## src/rtl/inst_dispatch_buffer.sv

```systemverilog
// Instruction dispatch buffer: DEPTH-entry in-order FIFO in front of the matrix core,
// issuing one instruction per handshake while capping issued-but-incomplete work at MAX_OUT.
module inst_dispatch_buffer #(
  parameter int DEPTH   = 4,
  parameter int MAX_OUT = 2,
  parameter int INST_W  = 32
) (
  input  logic                     clk_i,
  input  logic                     rst_i,
  input  logic [INST_W-1:0]        inst_i,
  input  logic                     inst_valid_i,
  output logic                     inst_ready_o,
  output logic [INST_W-1:0]        issue_inst_o,
  output logic                     issue_valid_o,
  input  logic                     issue_ready_i,
  input  logic                     exec_done_i,
  output logic [$clog2(DEPTH):0]   count_o,
  output logic                     idle_o,
  output logic                     err_o
);
  localparam int PW = $clog2(DEPTH);
  localparam int CW = $clog2(DEPTH) + 1;
  localparam int OW = $clog2(MAX_OUT + 1);
  localparam logic [CW-1:0] DEPTH_V = CW'(DEPTH);
  localparam logic [OW-1:0] MAXO_V  = OW'(MAX_OUT);

  typedef enum logic [1:0] {IDLE, ISSUE, WAIT} state_t;

  state_t            state_q, state_d;
  logic [PW-1:0]     wr_ptr_q, wr_ptr_d, rd_ptr_q, rd_ptr_d;
  logic [CW-1:0]     count_q, count_d;
  logic [OW-1:0]     out_q, out_d;
  logic              err_q, err_d;
  logic [INST_W-1:0] mem_q [DEPTH];
  logic [INST_W-1:0] mem_d [DEPTH];
  logic              push, fire;

  // Ready depends only on registered occupancy, so a same-cycle pop never frees a full slot.
  assign inst_ready_o  = rst_i && (count_q != DEPTH_V);
  assign issue_valid_o = (state_q == ISSUE);
  assign issue_inst_o  = mem_q[rd_ptr_q];
  assign count_o       = count_q;
  assign idle_o        = (count_q == '0) && (out_q == '0);
  assign err_o         = err_q;

  always_comb begin
    push     = inst_valid_i && inst_ready_o;
    fire     = issue_valid_o && issue_ready_i;
    wr_ptr_d = wr_ptr_q;
    rd_ptr_d = rd_ptr_q;
    count_d  = count_q;
    mem_d    = mem_q;
    out_d    = out_q;
    err_d    = err_q;

    if (push) begin
      mem_d[wr_ptr_q] = inst_i;
      wr_ptr_d        = wr_ptr_q + PW'(1);
    end
    if (fire) rd_ptr_d = rd_ptr_q + PW'(1);
    case ({push, fire})
      2'b10:   count_d = count_q + CW'(1);
      2'b01:   count_d = count_q - CW'(1);
      default: count_d = count_q;
    endcase

    if (fire && !exec_done_i) begin
      out_d = out_q + OW'(1);
    end else if (!fire && exec_done_i) begin
      if (out_q == '0) err_d = 1'b1;
      else             out_d = out_q - OW'(1);
    end
  end

  // All decisions use next-cycle occupancy and outstanding so a push is offered the very next cycle.
  always_comb begin
    state_d = state_q;
    case (state_q)
      IDLE: begin
        if (count_d != '0) state_d = (out_d < MAXO_V) ? ISSUE : WAIT;
      end
      ISSUE: begin
        if (fire) begin
          if (out_d == MAXO_V)     state_d = WAIT;
          else if (count_d == '0)  state_d = IDLE;
        end
      end
      WAIT: begin
        if (out_d < MAXO_V) state_d = (count_d != '0) ? ISSUE : IDLE;
      end
      default: state_d = IDLE;
    endcase
  end

  always_ff @(posedge clk_i) begin
    if (!rst_i) begin
      state_q  <= IDLE;
      wr_ptr_q <= '0;
      rd_ptr_q <= '0;
      count_q  <= '0;
      out_q    <= '0;
      err_q    <= 1'b0;
    end else begin
      state_q  <= state_d;
      wr_ptr_q <= wr_ptr_d;
      rd_ptr_q <= rd_ptr_d;
      count_q  <= count_d;
      out_q    <= out_d;
      err_q    <= err_d;
    end
  end

  // Payload storage needs no reset; pointers define what is valid.
  always_ff @(posedge clk_i) begin
    mem_q <= mem_d;
  end
endmodule

```

## config.mk

```make
export PLATFORM = asap7
export DESIGN_NAME = inst_dispatch_buffer
export DESIGN_NICKNAME = d
export VERILOG_FILES = /design/src/rtl/inst_dispatch_buffer.sv
export SDC_FILE = /design/constraint.sdc
export NUM_CORES = 1
export LEC_CHECK = 0
export BUFFER_PORTS_ARGS = -buffer_cell BUFx3_ASAP7_75t_R
export CAP_MARGIN = 25
export CORE_MARGIN = 0.5
export CORE_UTILIZATION = 40
export CORNER = TC
export CTS_CLUSTER_SIZE = 28
export DETAILED_ROUTE_END_ITERATION = 12
export GPL_TIMING_DRIVEN = 0
export HOLD_SLACK_MARGIN = 12.0
export PLACE_DENSITY = 0.61
export REMOVE_ABC_BUFFERS = 1
export SYNTH_ARGS = -nofsm -noshare
export SYNTH_HDL_FRONTEND = slang
export SYNTH_SLANG_ARGS = --single-unit
```

## constraint.sdc

```tcl
# times in ps, capacitances in fF
create_clock -name clk_i -period 332 [get_ports clk_i]
set_input_delay 33.2 -clock clk_i [delete_from_list [all_inputs] [get_ports clk_i]]
set_output_delay 33.2 -clock clk_i [all_outputs]
set_load 0.5 [all_outputs]
```

* Yosys cells after proc, flatten, opt, wreduce, memory -nomap -nowiden
Cells that the tools add are included.
** Word-level totals
- Flip-flop bits (word level) :: 140
- Input port bits :: 37
- Output and inout port bits :: 39
- Logic and storage cells :: 67
** Operators by class
- Add/subtract/negate cells :: 6
- Magnitude comparators :: 4
- Equality and inequality tests :: 10
- Multiplexer cells :: 18
- Bitwise operators :: 3
- Reduce and logical (&&, ||, !) cells :: 16
** Operators by type and width (number)
- bitwise mux 128 bit :: 1
- two-way mux 32 bit :: 3
- binary-select mux 32 bit (select 2 bit) :: 1
- demux 32 bit (select 2 bit) :: 1
- two-way mux 2 bit :: 9
- logical AND 1 bit :: 7
- adder 2 x 1 -> 2 bit (second input constant) :: 3
- equality test 2 bit (second input constant) :: 3
- >= comparator 3 bit (second input constant) :: 2
- zero test 3 bit :: 2
- NOT 2 -> 3 bit :: 2
- one-hot mux 2 bit (3 select lines) :: 1
- one-hot mux 3 bit (2 select lines) :: 1
- equality test 2 x 1 -> 1 bit (second input constant) :: 2
- zero test 2 bit :: 2
- != test 2 bit (second input constant) :: 2
- AND reduction 4 bit :: 1
- adder 3 x 1 -> 3 bit (second input constant) :: 1
- < comparator 3 x 1 -> 1 bit (second input constant) :: 1
- != test 3 x 1 -> 1 bit (second input constant) :: 1
- != test 3 bit (second input constant) :: 1
- AND reduction 3 bit :: 1
- nonzero test 3 bit :: 1
- subtractor 3 x 1 -> 3 bit (second input constant) :: 1
- 6 further kinds :: 7

* Depth between registers and ports, before layout
Gate-level depths: netlist (run 1).
- Depth in word-level cells :: 10
- Mapped depth :: 8
- Depth with buffers taken out :: 6

* Worst setup path after synthesis (run 1)
OpenSTA, ideal clock, no wires.
- Path kind :: register to register
- From :: register count_q[0] (netlist: count_o[0])
- To :: register state_q[1]
- Setup time :: 20.5 ps
- Arrival time :: 257.3 ps
- Required time :: 311.5 ps
- Setup slack :: 54.2 ps
- Stages on the path, launching flop included :: 8
- Buffers on the path :: 1
- Period minus slack after synthesis :: 277.8 ps
- Cells stage by stage :: DFFHQNx1 BUFx6f AND2x4 AO21x2 OR5x1 NAND3x1 OA21x2 AND4x2
** Between the ends
- Cells in the longest elaborated chain, start to end :: 8
- Elaborated cells between the ends (all ways) :: 13
- Those cells by class :: add/sub (2); eq/ne (5); mux (1); reduce/logical (5)
** Ends and longest elaborated chain
- start, declared :: line 31 : logic [CW-1:0] count_q, count_d;
- start signal, assigned :: line 107 : count_q <= count_d;
- != test 3 bit :: line 39 : assign inst_ready_o = rst_i && (count_q != DEPTH_V);
- logical AND 1 bit :: line 39
- logical AND 1 bit :: line 47 : push = inst_valid_i && inst_ready_o;
- equality test 2 x 1 -> 1 bit / equality test 2 bit (equally long branches) :: line 61 : case ({push, fire})
- one-hot mux 3 bit (2 select lines) (*) :: line 61
- zero test 3 bit / nonzero test 3 bit (equally long branches) :: line 85, 80
- != test 3 x 1 -> 1 bit (no line) / != test 2 bit (equally long branches)
- AND reduction 4 bit (no line) (*)
- end signal, assigned :: line 104 : state_q <= state_d;
- end, declared :: line 29 : state_t state_q, state_d;
Every way passes the cells marked *; elsewhere a longest branch is shown, timed or not.
A chain may end at the register's enable or synchronous reset.

* Worst setup path in the final report (run 1)
- From :: register rd_ptr_q[0]
- To :: output port issue_inst_o[25]
** Between the ends
- Cells in the longest elaborated chain, start to end :: 4
** Ends and longest elaborated chain
- start, declared :: line 30 : logic [PW-1:0] wr_ptr_q, wr_ptr_d, rd_ptr_q, rd_ptr_d;
- start signal, assigned :: line 106 : rd_ptr_q <= rd_ptr_d;
- NOT 2 -> 3 bit (implied by the code) :: line 41 : assign issue_inst_o = mem_q[rd_ptr_q];
- binary-select mux 32 bit (select 2 bit) :: line 41
- two-way mux 32 bit (implied by the code) (2 in a row) :: line 41
- end, declared :: line 13 : output logic [INST_W-1:0] issue_inst_o,
No other way between the ends. The select of a mux whose other input is x is not followed.

==> results by group, run 1 <==
Placement
  – PortBufs: 75
  – Area after DPL: 104 um^2
  – GPL Wtd Cong: 0.508
  – Place WS: -207 ps
  – Detailed placement HPWL: roughly 1.0 mm

Detailed routing
  – Routed M3 length: ~830 um
  – Number of DRC markers in iteration 0: 118
  – Routed len/inst: 1.64 um
  – WL M2: 828 um
  – Drt drc: 0
  – Vias per inst: 6.25
  – Post-Route WL: 1.81 mm
  – ANT nets after route: 0
  – M4 Wirelength: 124 um
  – DR pass1 iterations: 2
  – Via count: 6880

Yosys
  – Seq cells post-synth: 140
  – Mapped Area: 94.7 um^2
  – Post-synth top area share: 0.431
  – Ys flop type: DFFHQNx1
  – Synth area leaders: DFFHQNx1, AO21x1, NOR2x1
  – Post-synthesis sequential area ratio: 0.431
  – Mapped Cells: between 700 and 800
  – Avg Inst Size Synth: 0.123 um^2
  – Synth async-reset ratio: 0
  – Post-synth cell types: 27
  – Synth warn: 1
  – Post-synth top area cell: DFFHQNx1

Power
  – NetSw: ~560 uW
  – Proportion of power drawn by the clock network: 0.251
  – Net Sw Frac: 0.277
  – Part of the power in registers: 0.417
  – Pwr Density: roughly 16000 mW/mm^2
  – Internal Dissipation: 1.47 mW
  – VDD IR max: 6.05 mV
  – Leakage: 122 nW
  – Comb power frac: 0.332

Hold path
  – Class of the worst hold path: in2reg
  – Worst Hold Path EP: state_q[1]$_SDFFE_PN0P_
  – Hold path cells: 4
  – Hold Startpoint: issue_ready_i

Worst setup path
  – Cell Chain, Critical Path: BUFx12f > BUFx24 > NAND2x2 > OA211x2 > AO21x1 > BUFx3
  – Worst setup SP type: register
  – Reg2Reg Depth: 8
  – CP max-delay cell: DFFHQNx3
  – WP data arrival: 307 ps
  – Crit-path max cell delay: 76 ps
  – Required time worst endpoint: about 300 ps
  – Worst-path fanout max: 8
  – RR Startpoint: count_o[0]$_SDFF_PN0_
  – Critical path type: reg2out
  – Worst setup EP type: primary output
  – Capturing point of the worst reg2reg path: mem_q[4]$_DFFE_PP_
  – FF-to-FF setup slack: 10 ps

Timing
  – Min Tclk post-route: 340 ps
  – Clock skew: 5.09 ps
  – Slew Limit Fails: 0
  – Post-route setup slack: -8.14 ps
  – Final hold viol count: 0
  – Fmax: 2940 MHz
  – WHS: 18.1 ps
  – Final Cycle Share: 1.02
  – Unrepaired setup endpoints after global routing: true
  – Slew margin rel.: 0.759
  – Worst Tran Pin Value: 77.1 ps
  – # setup viols final: 26

Global route
  – GRT overflow: 0
  – First-pass GRT wire length: 2.92 mm
  – Largest net degree at the start of global routing: 33
  – Vias in the first global route: 6309
  – GRT Util Overall: 0.0853

Cells and area
  – Commonest cells after routing, fill and taps aside: AO21x1, NOR2x1, DFFHQNx1, BUFx2, BUFx3
  – Register area: 40.9 um^2
  – Ant diodes: 0
  – Layout fillers: 1261
  – Leading cell type in the layout, fill and taps excluded: AO21x1
  – Footprint of the multi-input gates: 46.3 um^2
  – Final Cell Area: 124 um^2
  – Share of layout cells above drive strength 1: 0.370
  – Final #Nets: 1012
  – Layout area overhead: 30.9%

Die
  – IO Pins: 76
  – Die Span X: between 15 and 20 um
  – Core ar.: 232 um^2
  – DIE AREA: 269 um^2
  – Row count: 56
  – Initial Utilization: 0.409
  – Die extent in y: 16.4 um

CTS
  – TritonCTS clock tree: built
  – Worst skew pair latency: ~84 ps
  – H-tree lvl count: 4
  – CTS clk-pin slew, worst paths: 15 ps
  – Root cell of the clock tree: BUFx4
  – TritonCTS buffer count: 17
  – Max Buffers Root-to-Sink: 2
  – # clock sinks: 140

Outcome
  – Status: complete, but fails checks
  – Failing checks: setup timing

Flow run
  – Max capacitance violation total: 0
## power groups by stage
stage                     logic (mW)  registers, mW  clock network [mW]
after floorplan                0.400          0.879                   0
after global placement         0.522          0.893                   0
after detailed placement       0.544          0.870                   0
after CTS                      0.664          0.846               0.518
after global routing           0.711          0.858               0.536
final                          0.676          0.849               0.512
## cell families (layout without fill, tap and decap cells)
group / count (synthesis) / in the layout / synth area share
compound gates: 247 / 247 / 0.245
simple gates: 237 / 237 / 0.223
buf+inv: 141 / 358 / 0.0908
flops: 140 / 140 / 0.431
xor+xnor: 6 / 6 / 0.0102
## sequential cells by signal (all words and copies together), names as in the netlist
name and count:
rd_ptr_q 2, wr_ptr_q 2, err_o 1, state_q 2, count_o 3, out_q 2
mem_q 128
## worst max-delay path by stage
| stage | from | cells after the start | end |
|---|---|---|---|
| after floorplan | rd_ptr_q[0]$_SDFFE_PN0P_ | 2 | issue_inst_o[0] |
| final | rd_ptr_q[0]$_SDFFE_PN0P_ | 6 | issue_inst_o[25] |
| after global routing | rd_ptr_q[0]$_SDFFE_PN0P_ | 6 | issue_inst_o[25] |
| after CTS | rd_ptr_q[0]$_SDFFE_PN0P_ | 6 | issue_inst_o[25] |
| after global placement | rd_ptr_q[0]$_SDFFE_PN0P_ | 3 | issue_inst_o[12] |
| after detailed placement | rd_ptr_q[1]$_SDFFE_PN0P_ | 4 | issue_inst_o[2] |
## final cells by class
class / instances / area share
multi-input combinational: 490 / 0.374
tap: 112 / 0.0263
clock buffer: 25 / 0.0395
timing repair buffer: 245 / 0.196
inverter: 81 / 0.0295
sequential: 140 / 0.330
clock inverter: 7 / 0.00459
## what timing repair did
item                                   4_1_cts  5_1_grt
gates cloned                                10        0
hold buffers                               128        0
resized for setup                           32       13
endpoints found under the hold margin      140        0
pin swaps                                    0       17
setup buffers                                8        2
setup endpoints to repair                   58       48
## cells in the mapped netlist (all sizes together) (4+ instances only)
cell    count
AND2        7
AND3       10
AND4        4
AO21      196
AOI21       4
BUF        60
DFFHQN    140
INV        81
NAND2      40
NOR2      160
OA21        9
OA211      34
OR3         8
OR4         4
XNOR2       6
## worst max-delay path, delay by kind of cell (launching register included)
family          cells  cell delay [ps]
compound gates      2               59
buf+inv             3               75
flops               1               76
simple gates        1                7
## routing by layer
layer  global-route usage  vias up  part of all wire
M1                      -     2916                 -
M2                  0.213     3646              0.46
M3                  0.161      269              0.46
M4                 0.0259       49             0.069
M5                 0.0182        0             0.015
M6                      0        0                 0
M7                      0        -                 0
## per-stage QoR
step	power, mW	utilization	cells	TNS [ps]
2_1_floorplan	1.28	-	711	-24043
3_3_place_gp	1.42	0.429	898	-38031
3_5_place_dp	1.41	0.448	920	-6720
4_1_cts	2.03	0.531	1098	-80.0
5_1_grt	2.10	0.535	1100	-446
6_report	2.04	0.535	1100	-103
Note: power is estimated with default switching activity, not from simulation.
==> run 2: changes to the inputs <==
PLACE_DENSITY = unset   (was 0.61)
PLACE_DENSITY_LB_ADDON = 0.25   (was unset)
==> run 2 against run 1 <==
  * The flow still finishes with violations (setup timing)
  * Final area grew 1.6%
  * First-iteration DRC count is 1.7% lower
  * Core utilization increased by 0.87 points
  * Critical path type unchanged
  * Largest power group unchanged
  * Highest routed layer unchanged
==> results by group, run 2 (same netlist as run 1, synthesis figures left out) <==
Power
  – Overall Power: 2.09 mW (+2.8%)
  – NetSw: 554 uW (-1.7%)
  – Net Sw Frac: 0.265 (-0.0120)
  – Comb power frac: 0.337 (+0.005)
  – Part of the power in registers: 0.404 (-0.013)
  – Internal Dissipation: 1.54 mW (+4.5%)
  – Proportion of power drawn by the clock network: 0.259 (+0.008)
  – Pwr Density: 16600 mW/mm^2 (+1.1%)
  – VDD IR max: 4.74 mV (-22%)
  – Leakage: 127 nW (+4.0%)

Worst setup path
  – WP data arrival: 310 ps (+3 ps)
  – Worst-path fanout max: 6 (-2)
  – Cell Chain, Critical Path: BUFx6f > BUFx12f > BUFx16f > NAND2x1 > OA211x2 > AO21x1 > BUFx3
  – Worst path buffer plus inverter count: 4 (+1)
  – CP top delay family: buffers and inverters
  – Crit-path max cell delay: 77 ps (about the same)
  – Worst setup SP type: register
  – Critical path type: reg2out
  – Worst setup EP type: primary output
  – CP max-delay cell: DFFHQNx3
  – Required time worst endpoint: 299 ps (about the same)

Cells and area
  – Max FFs per register: 128 (unchanged)
  – Share of layout cells above drive strength 1: 0.367 (-0.00371)
  – Final Cell Area: 126 um^2 (+1.6%)
  – Leading cell type in the layout, fill and taps excluded: AO21x1
  – Layout area overhead: 33.0%
  – Final #Nets: 1024 (+1.2%)
  – Ant diodes: 0 (unchanged)
  – Layout fillers: 1270 (+0.71%)
  – Largest Register: mem_q
  – Commonest cells after routing, fill and taps aside: AO21x1, NOR2x1, BUFx2, DFFHQNx1, BUFx3

Placement
  – PortBufs: 75 (unchanged)
  – Place WS: -202 ps (+4.57 ps)
  – Detailed placement HPWL: 1.04 mm (-0.76%)
  – GPL Wtd Cong: 0.514 (+1.1%)
  – Area after DPL: 104 um^2 (+0.14%)

Timing
  – WHS: 17.5 ps (-0.541 ps)
  – Post-route setup slack: -11.2 ps (-3.01 ps)
  – Slew margin rel.: 0.759 (about the same)
  – Final hold viol count: 0 (unchanged)
  – Unrepaired setup endpoints after global routing: true
  – Clock skew: 5.98 ps (+0.889 ps)
  – # setup viols final: 26 (unchanged)
  – Fmax: 2910 MHz (-0.88%)
  – Min Tclk post-route: 343 ps (+3.01 ps)
  – Worst Tran Pin Value: 77.1 ps (+0.0187 ps)
  – Slew Limit Fails: 0 (unchanged)
  – Final Cycle Share: 1.03 (+0.00908)

Detailed routing
  – Post-Route WL: 1.86 mm (+2.8%)
  – ANT nets after route: 0 (unchanged)
  – DR pass1 iterations: 3 (+1)
  – Drt drc: 0 (unchanged)
  – Routed len/inst: 1.67 um (+1.8%)
  – Number of DRC markers in iteration 0: 116 (-1.7%)
  – Via count: 6824 (-0.81%)
  – Vias per inst: 6.15 (-1.7%)

Outcome
  – Failing checks: setup timing
  – Status: complete, but fails checks

Global route
  – Largest net degree at the start of global routing: 33 (unchanged)
  – First-pass GRT wire length: 2.95 mm (+1.2%)
  – GRT overflow: 0 (unchanged)
  – Vias in the first global route: 6301 (-0.13%)
  – GRT Util Overall: 0.0870 (+0.00170)

CTS
  – Worst skew pair latency: 84 ps (about the same)
  – CTS clk-pin slew, worst paths: 15 ps (about the same)
  – Root cell of the clock tree: BUFx4
  – Max Buffers Root-to-Sink: 2 (unchanged)
  – H-tree lvl count: 4 (unchanged)
  – TritonCTS buffer count: 17 (unchanged)
  – TritonCTS clock tree: built
  – # clock sinks: 140 (unchanged)

Flow run
  – Max capacitance violation total: 0 (unchanged)

Die
  – Initial Utilization: 0.409 (unchanged)
  – Core ar.: 232 um^2 (unchanged)
  – Row count: 56 (unchanged)
  – DIE AREA: 269 um^2 (unchanged)
  – IO Pins: 76 (unchanged)
  – Die Span X: 16.4 um (unchanged)
  – Die extent in y: 16.4 um (unchanged)

Hold path
  – Class of the worst hold path: in2reg
## run 2: changes by cell type in the layout (fill, tap and decap cells not counted), sizes merged
cell,change
BUF,+16
INV,-6
## run 2: path summary, 6_finish.rpt
| path | startpoint | to | slack [ps] | cells after the start |
|---|---|---|---|---|
| worst min register to register | mem_q[45]$_DFFE_PP_ | mem_q[45]$_DFFE_PP_ | 67 | 2 |
| worst max-delay path | rd_ptr_q[0]$_SDFFE_PN0P_ | issue_inst_o[16] | -11 | 7 |
| worst max register to register | count_o[2]$_SDFF_PN0_ | mem_q[37]$_DFFE_PP_ | 9 | 8 |
| worst min-delay path | issue_ready_i | state_q[1]$_SDFFE_PN0P_ | 18 | 4 |
## run 2: worst min-delay path: stages
cell and delay, ps:
BUFx2 15, BUFx3 21, OR3x1 29, AND4x2 17
## run 2: what timing repair did
item,in CTS,in global routing
hold endpoints to repair,140,0
setup endpoints to repair,86,61
pin swaps,1,4
hold buffers,132,0
cloned,14,1
setup buffers,11,3
resized for setup,42,8
## run 2: per-layer routing
layer / wire length, um / global-route usage
M7: 0 / 0
M6: 0 / 0
M5: 35 / 0.0216
M4: 122 / 0.0208
M3: 915 / 0.177
M2: 781 / 0.204
## run 2: power by group through the flow
stage / logic [mW] / clock network (mW) / registers [mW]
floorplan: 0.400 / 0 / 0.879
global route: 0.741 / 0.565 / 0.853
CTS: 0.703 / 0.548 / 0.844
global placement: 0.522 / 0 / 0.893
finish: 0.706 / 0.542 / 0.845
detailed placement: 0.550 / 0 / 0.865
## run 2: cell type report
cell class,instances,area (um^2),share of cell area
tap,112,3.27,0.0259
timing repair buffer,257,26.5,0.211
clock buffer,29,5.72,0.0453
sequential,140,40.9,0.325
clock inverter,1,0.0729,0.000578
inverter,81,3.66,0.0290
multi-input combinational,490,45.9,0.364
## run 2: through the flow
stage / instances / TNS, ps / utilization
floorplan: 711 / -24043 / -
global placement: 898 / -38185 / 0.429
detailed placement: 919 / -7607 / 0.449
CTS: 1106 / -163 / 0.540
global route: 1110 / -539 / 0.544
finish: 1110 / -156 / 0.544
==> run 3: changes to the inputs <==
CAP_MARGIN = 40   (was 25)
SETUP_SLACK_MARGIN = 30.0   (was unset)
==> run 3 against run 2 <==
  * The flow still finishes with violations (setup timing)
  * Clock power fell by 15%
  * Die area did not move
  * Critical path type unchanged
  * Fmax rose by 1.1%
  * Non-clock buffer count fell by 5
  * Sequential share of layout area rose by 0.23 points
  * Critical path depth fell by 2
  * Via count fell by 0.32%
  * Highest routed layer unchanged
  * Count of clock-buffer cells in the layout fell by 6
  * Cell count fell by 0.27%
  * First-iteration DRC count fell by 6.0%
  * Final area fell by 0.72%
  * Largest power group unchanged
==> results by group, run 3 (same netlist as run 1, synthesis figures left out) <==
Outcome
  – Status: complete, but fails checks
  – Failing checks: setup timing

Global route
  – GRT overflow: 0 (unchanged)
  – First-pass GRT wire length: 2.96 mm (+0.14%)
  – Vias in the first global route: 6332 (+0.49%)
  – GRT Util Overall: 0.0865 (-0.000512)
  – Largest net degree at the start of global routing: 33 (unchanged)

Timing
  – Min Tclk post-route: 339 ps (-3.88 ps)
  – WHS: 17.7 ps (+0.164 ps)
  – Fmax: 2950 MHz (+1.1%)
  – Final hold viol count: 0 (unchanged)
  – Setup TNS: -108 ps (+47.8 ps)
  – Worst Tran Pin Value: 71.4 ps (-5.72 ps)
  – Clock skew: 5.13 ps (-0.848 ps)
  – Slew margin rel.: 0.777 (+0.0179)
  – Post-route setup slack: -7.28 ps (+3.88 ps)
  – Unrepaired setup endpoints after global routing: true
  – # setup viols final: 27 (+3.8%)
  – Final Cycle Share: 1.02 (-0.0117)
  – Slew Limit Fails: 0 (unchanged)

Cells and area
  – Largest Register: mem_q
  – Layout area overhead: 32.1%
  – Share of layout cells above drive strength 1: 0.372 (+0.00513)
  – Layout fillers: 1277 (+0.55%)
  – Ant diodes: 0 (unchanged)
  – Final #Nets: 1019 (-0.49%)
  – Max FFs per register: 128 (unchanged)
  – Commonest cells after routing, fill and taps aside: AO21x1, NOR2x1, DFFHQNx1, BUFx2, BUFx3
  – Leading cell type in the layout, fill and taps excluded: AO21x1
  – Final Cell Area: 125 um^2 (-0.72%)

CTS
  – Max Buffers Root-to-Sink: 2 (unchanged)
  – CTS clk-pin slew, worst paths: 15 ps (about the same)
  – # clock sinks: 140 (unchanged)
  – TritonCTS clock tree: built
  – TritonCTS buffer count: 17 (unchanged)
  – Worst skew pair latency: 83 ps (about the same)
  – Root cell of the clock tree: BUFx4
  – H-tree lvl count: 4 (unchanged)

Die
  – Core ar.: 232 um^2 (unchanged)
  – IO Pins: 76 (unchanged)
  – DIE AREA: 269 um^2 (unchanged)
  – Die Span X: 16.4 um (unchanged)
  – Initial Utilization: 0.409 (unchanged)
  – Row count: 56 (unchanged)
  – Die extent in y: 16.4 um (unchanged)

Power
  – Pwr Density: 15900 mW/mm^2 (-4.2%)
  – Leakage: 126 nW (-0.99%)
  – VDD IR max: 4.72 mV (-0.44%)

Flow run
  – Max capacitance violation total: 0 (unchanged)

Detailed routing
  – Drt drc: 0 (unchanged)
  – Routed len/inst: 1.68 um (+0.65%)
  – Via count: 6802 (-0.32%)
  – Vias per inst: 6.14 (about the same)
  – DR pass1 iterations: 3 (unchanged)
  – Post-Route WL: 1.86 mm (+0.38%)
  – Number of DRC markers in iteration 0: 109 (-6.0%)
  – ANT nets after route: 0 (unchanged)

Placement
  – PortBufs: 75 (unchanged)
  – Area after DPL: 104 um^2 (+0.28%)
  – Detailed placement HPWL: 1.07 mm (+2.9%)
  – GPL Wtd Cong: 0.514 (unchanged)

Worst setup path
  – Capturing point of the worst reg2reg path: state_q[1]$_SDFFE_PN0P_
  – FF-to-FF setup slack: 38 ps (+29 ps)
  – Worst-path fanout max: 6 (unchanged)
  – Required time worst endpoint: 299 ps (about the same)
  – Reg2Reg Depth: 6 (-2)
  – Critical path type: reg2out
  – WP data arrival: 306 ps (-4 ps)
  – Worst setup SP type: register
  – RR Startpoint: state_q[1]$_SDFFE_PN0P_
  – Worst setup EP type: primary output

Hold path
  – Hold path cells: 4 (unchanged)
  – Class of the worst hold path: in2reg
  – Hold Startpoint: issue_ready_i
  – Worst Hold Path EP: state_q[1]$_SDFFE_PN0P_
## run 3: changes by cell type in the layout (fill, tap and decap cells not counted), sizes merged
cell  change
INV       +8
BUF      -11
## run 3: metrics by stage
stage                     power (mW)   util  std cells  worst slack [ps]
after floorplan                 1.28      -        711              -280
after global placement          1.41  0.429        898              -400
after detailed placement        1.42  0.450        921             -65.4
after CTS                       1.99  0.533       1098             -5.90
after global routing            2.06  0.540       1107             -20.6
final                           1.99  0.540       1107             -7.28
## run 3: area by class of cell
type	instances	area (um^2)	share of cell area
Clock buffer	23	4.07	0.0325
Clock inverter	9	0.729	0.00583
Inverter	81	3.66	0.0292
Multi-Input combinational cell	490	46.4	0.371
Sequential cell	140	40.9	0.327
Tap cell	112	3.27	0.0261
Timing Repair Buffer	252	26.1	0.208
## run 3: where the power goes
group | switching (mW) | internal (mW) | leakage [nW]
Combinational | 0.253 | 0.435 | 87.4
Clock | 0.201 | 0.257 | 6.70
Sequential | 0.113 | 0.734 | 31.8
Total | 0.567 | 1.43 | 126
## run 3: how the worst max path moves through the flow
stage,endpoint,slack (ps),start
2_1_floorplan,issue_inst_o[0],-280,rd_ptr_q[0]$_SDFFE_PN0P_
3_3_place_gp,issue_inst_o[5],-400,rd_ptr_q[0]$_SDFFE_PN0P_
3_5_place_dp,issue_inst_o[11],-65,rd_ptr_q[1]$_SDFFE_PN0P_
4_1_cts,issue_inst_o[14],-6,rd_ptr_q[0]$_SDFFE_PN0P_
5_1_grt,issue_inst_o[11],-21,rd_ptr_q[0]$_SDFFE_PN0P_
6_report,issue_inst_o[23],-7,rd_ptr_q[0]$_SDFFE_PN0P_
## run 3: per-layer routing
layer | vias up | wire length [um] | GRT usage
M1 | 2930 | - | -
M2 | 3594 | 790 | 0.201
M3 | 227 | 920 | 0.177
M4 | 51 | 114 | 0.0216
M5 | 0 | 37 | 0.0223
M6 | 0 | 0 | 0
M7 | - | 0 | 0
## run 3: what timing repair did
item	CTS	global route
cloned	12	3
endpoints found under the setup margin	141	57
hold buffers	121	0
hold endpoints to repair	140	0
pin swaps	5	7
gates resized for setup	45	10
setup buffers	12	6
## run 3: critical path, cell delays in order (launching register included)
cell and delay (ps):
DFFHQNx3 81, BUFx6f 34, BUFx4 33, OA211x2 32
AO21x1 25, BUFx3 18
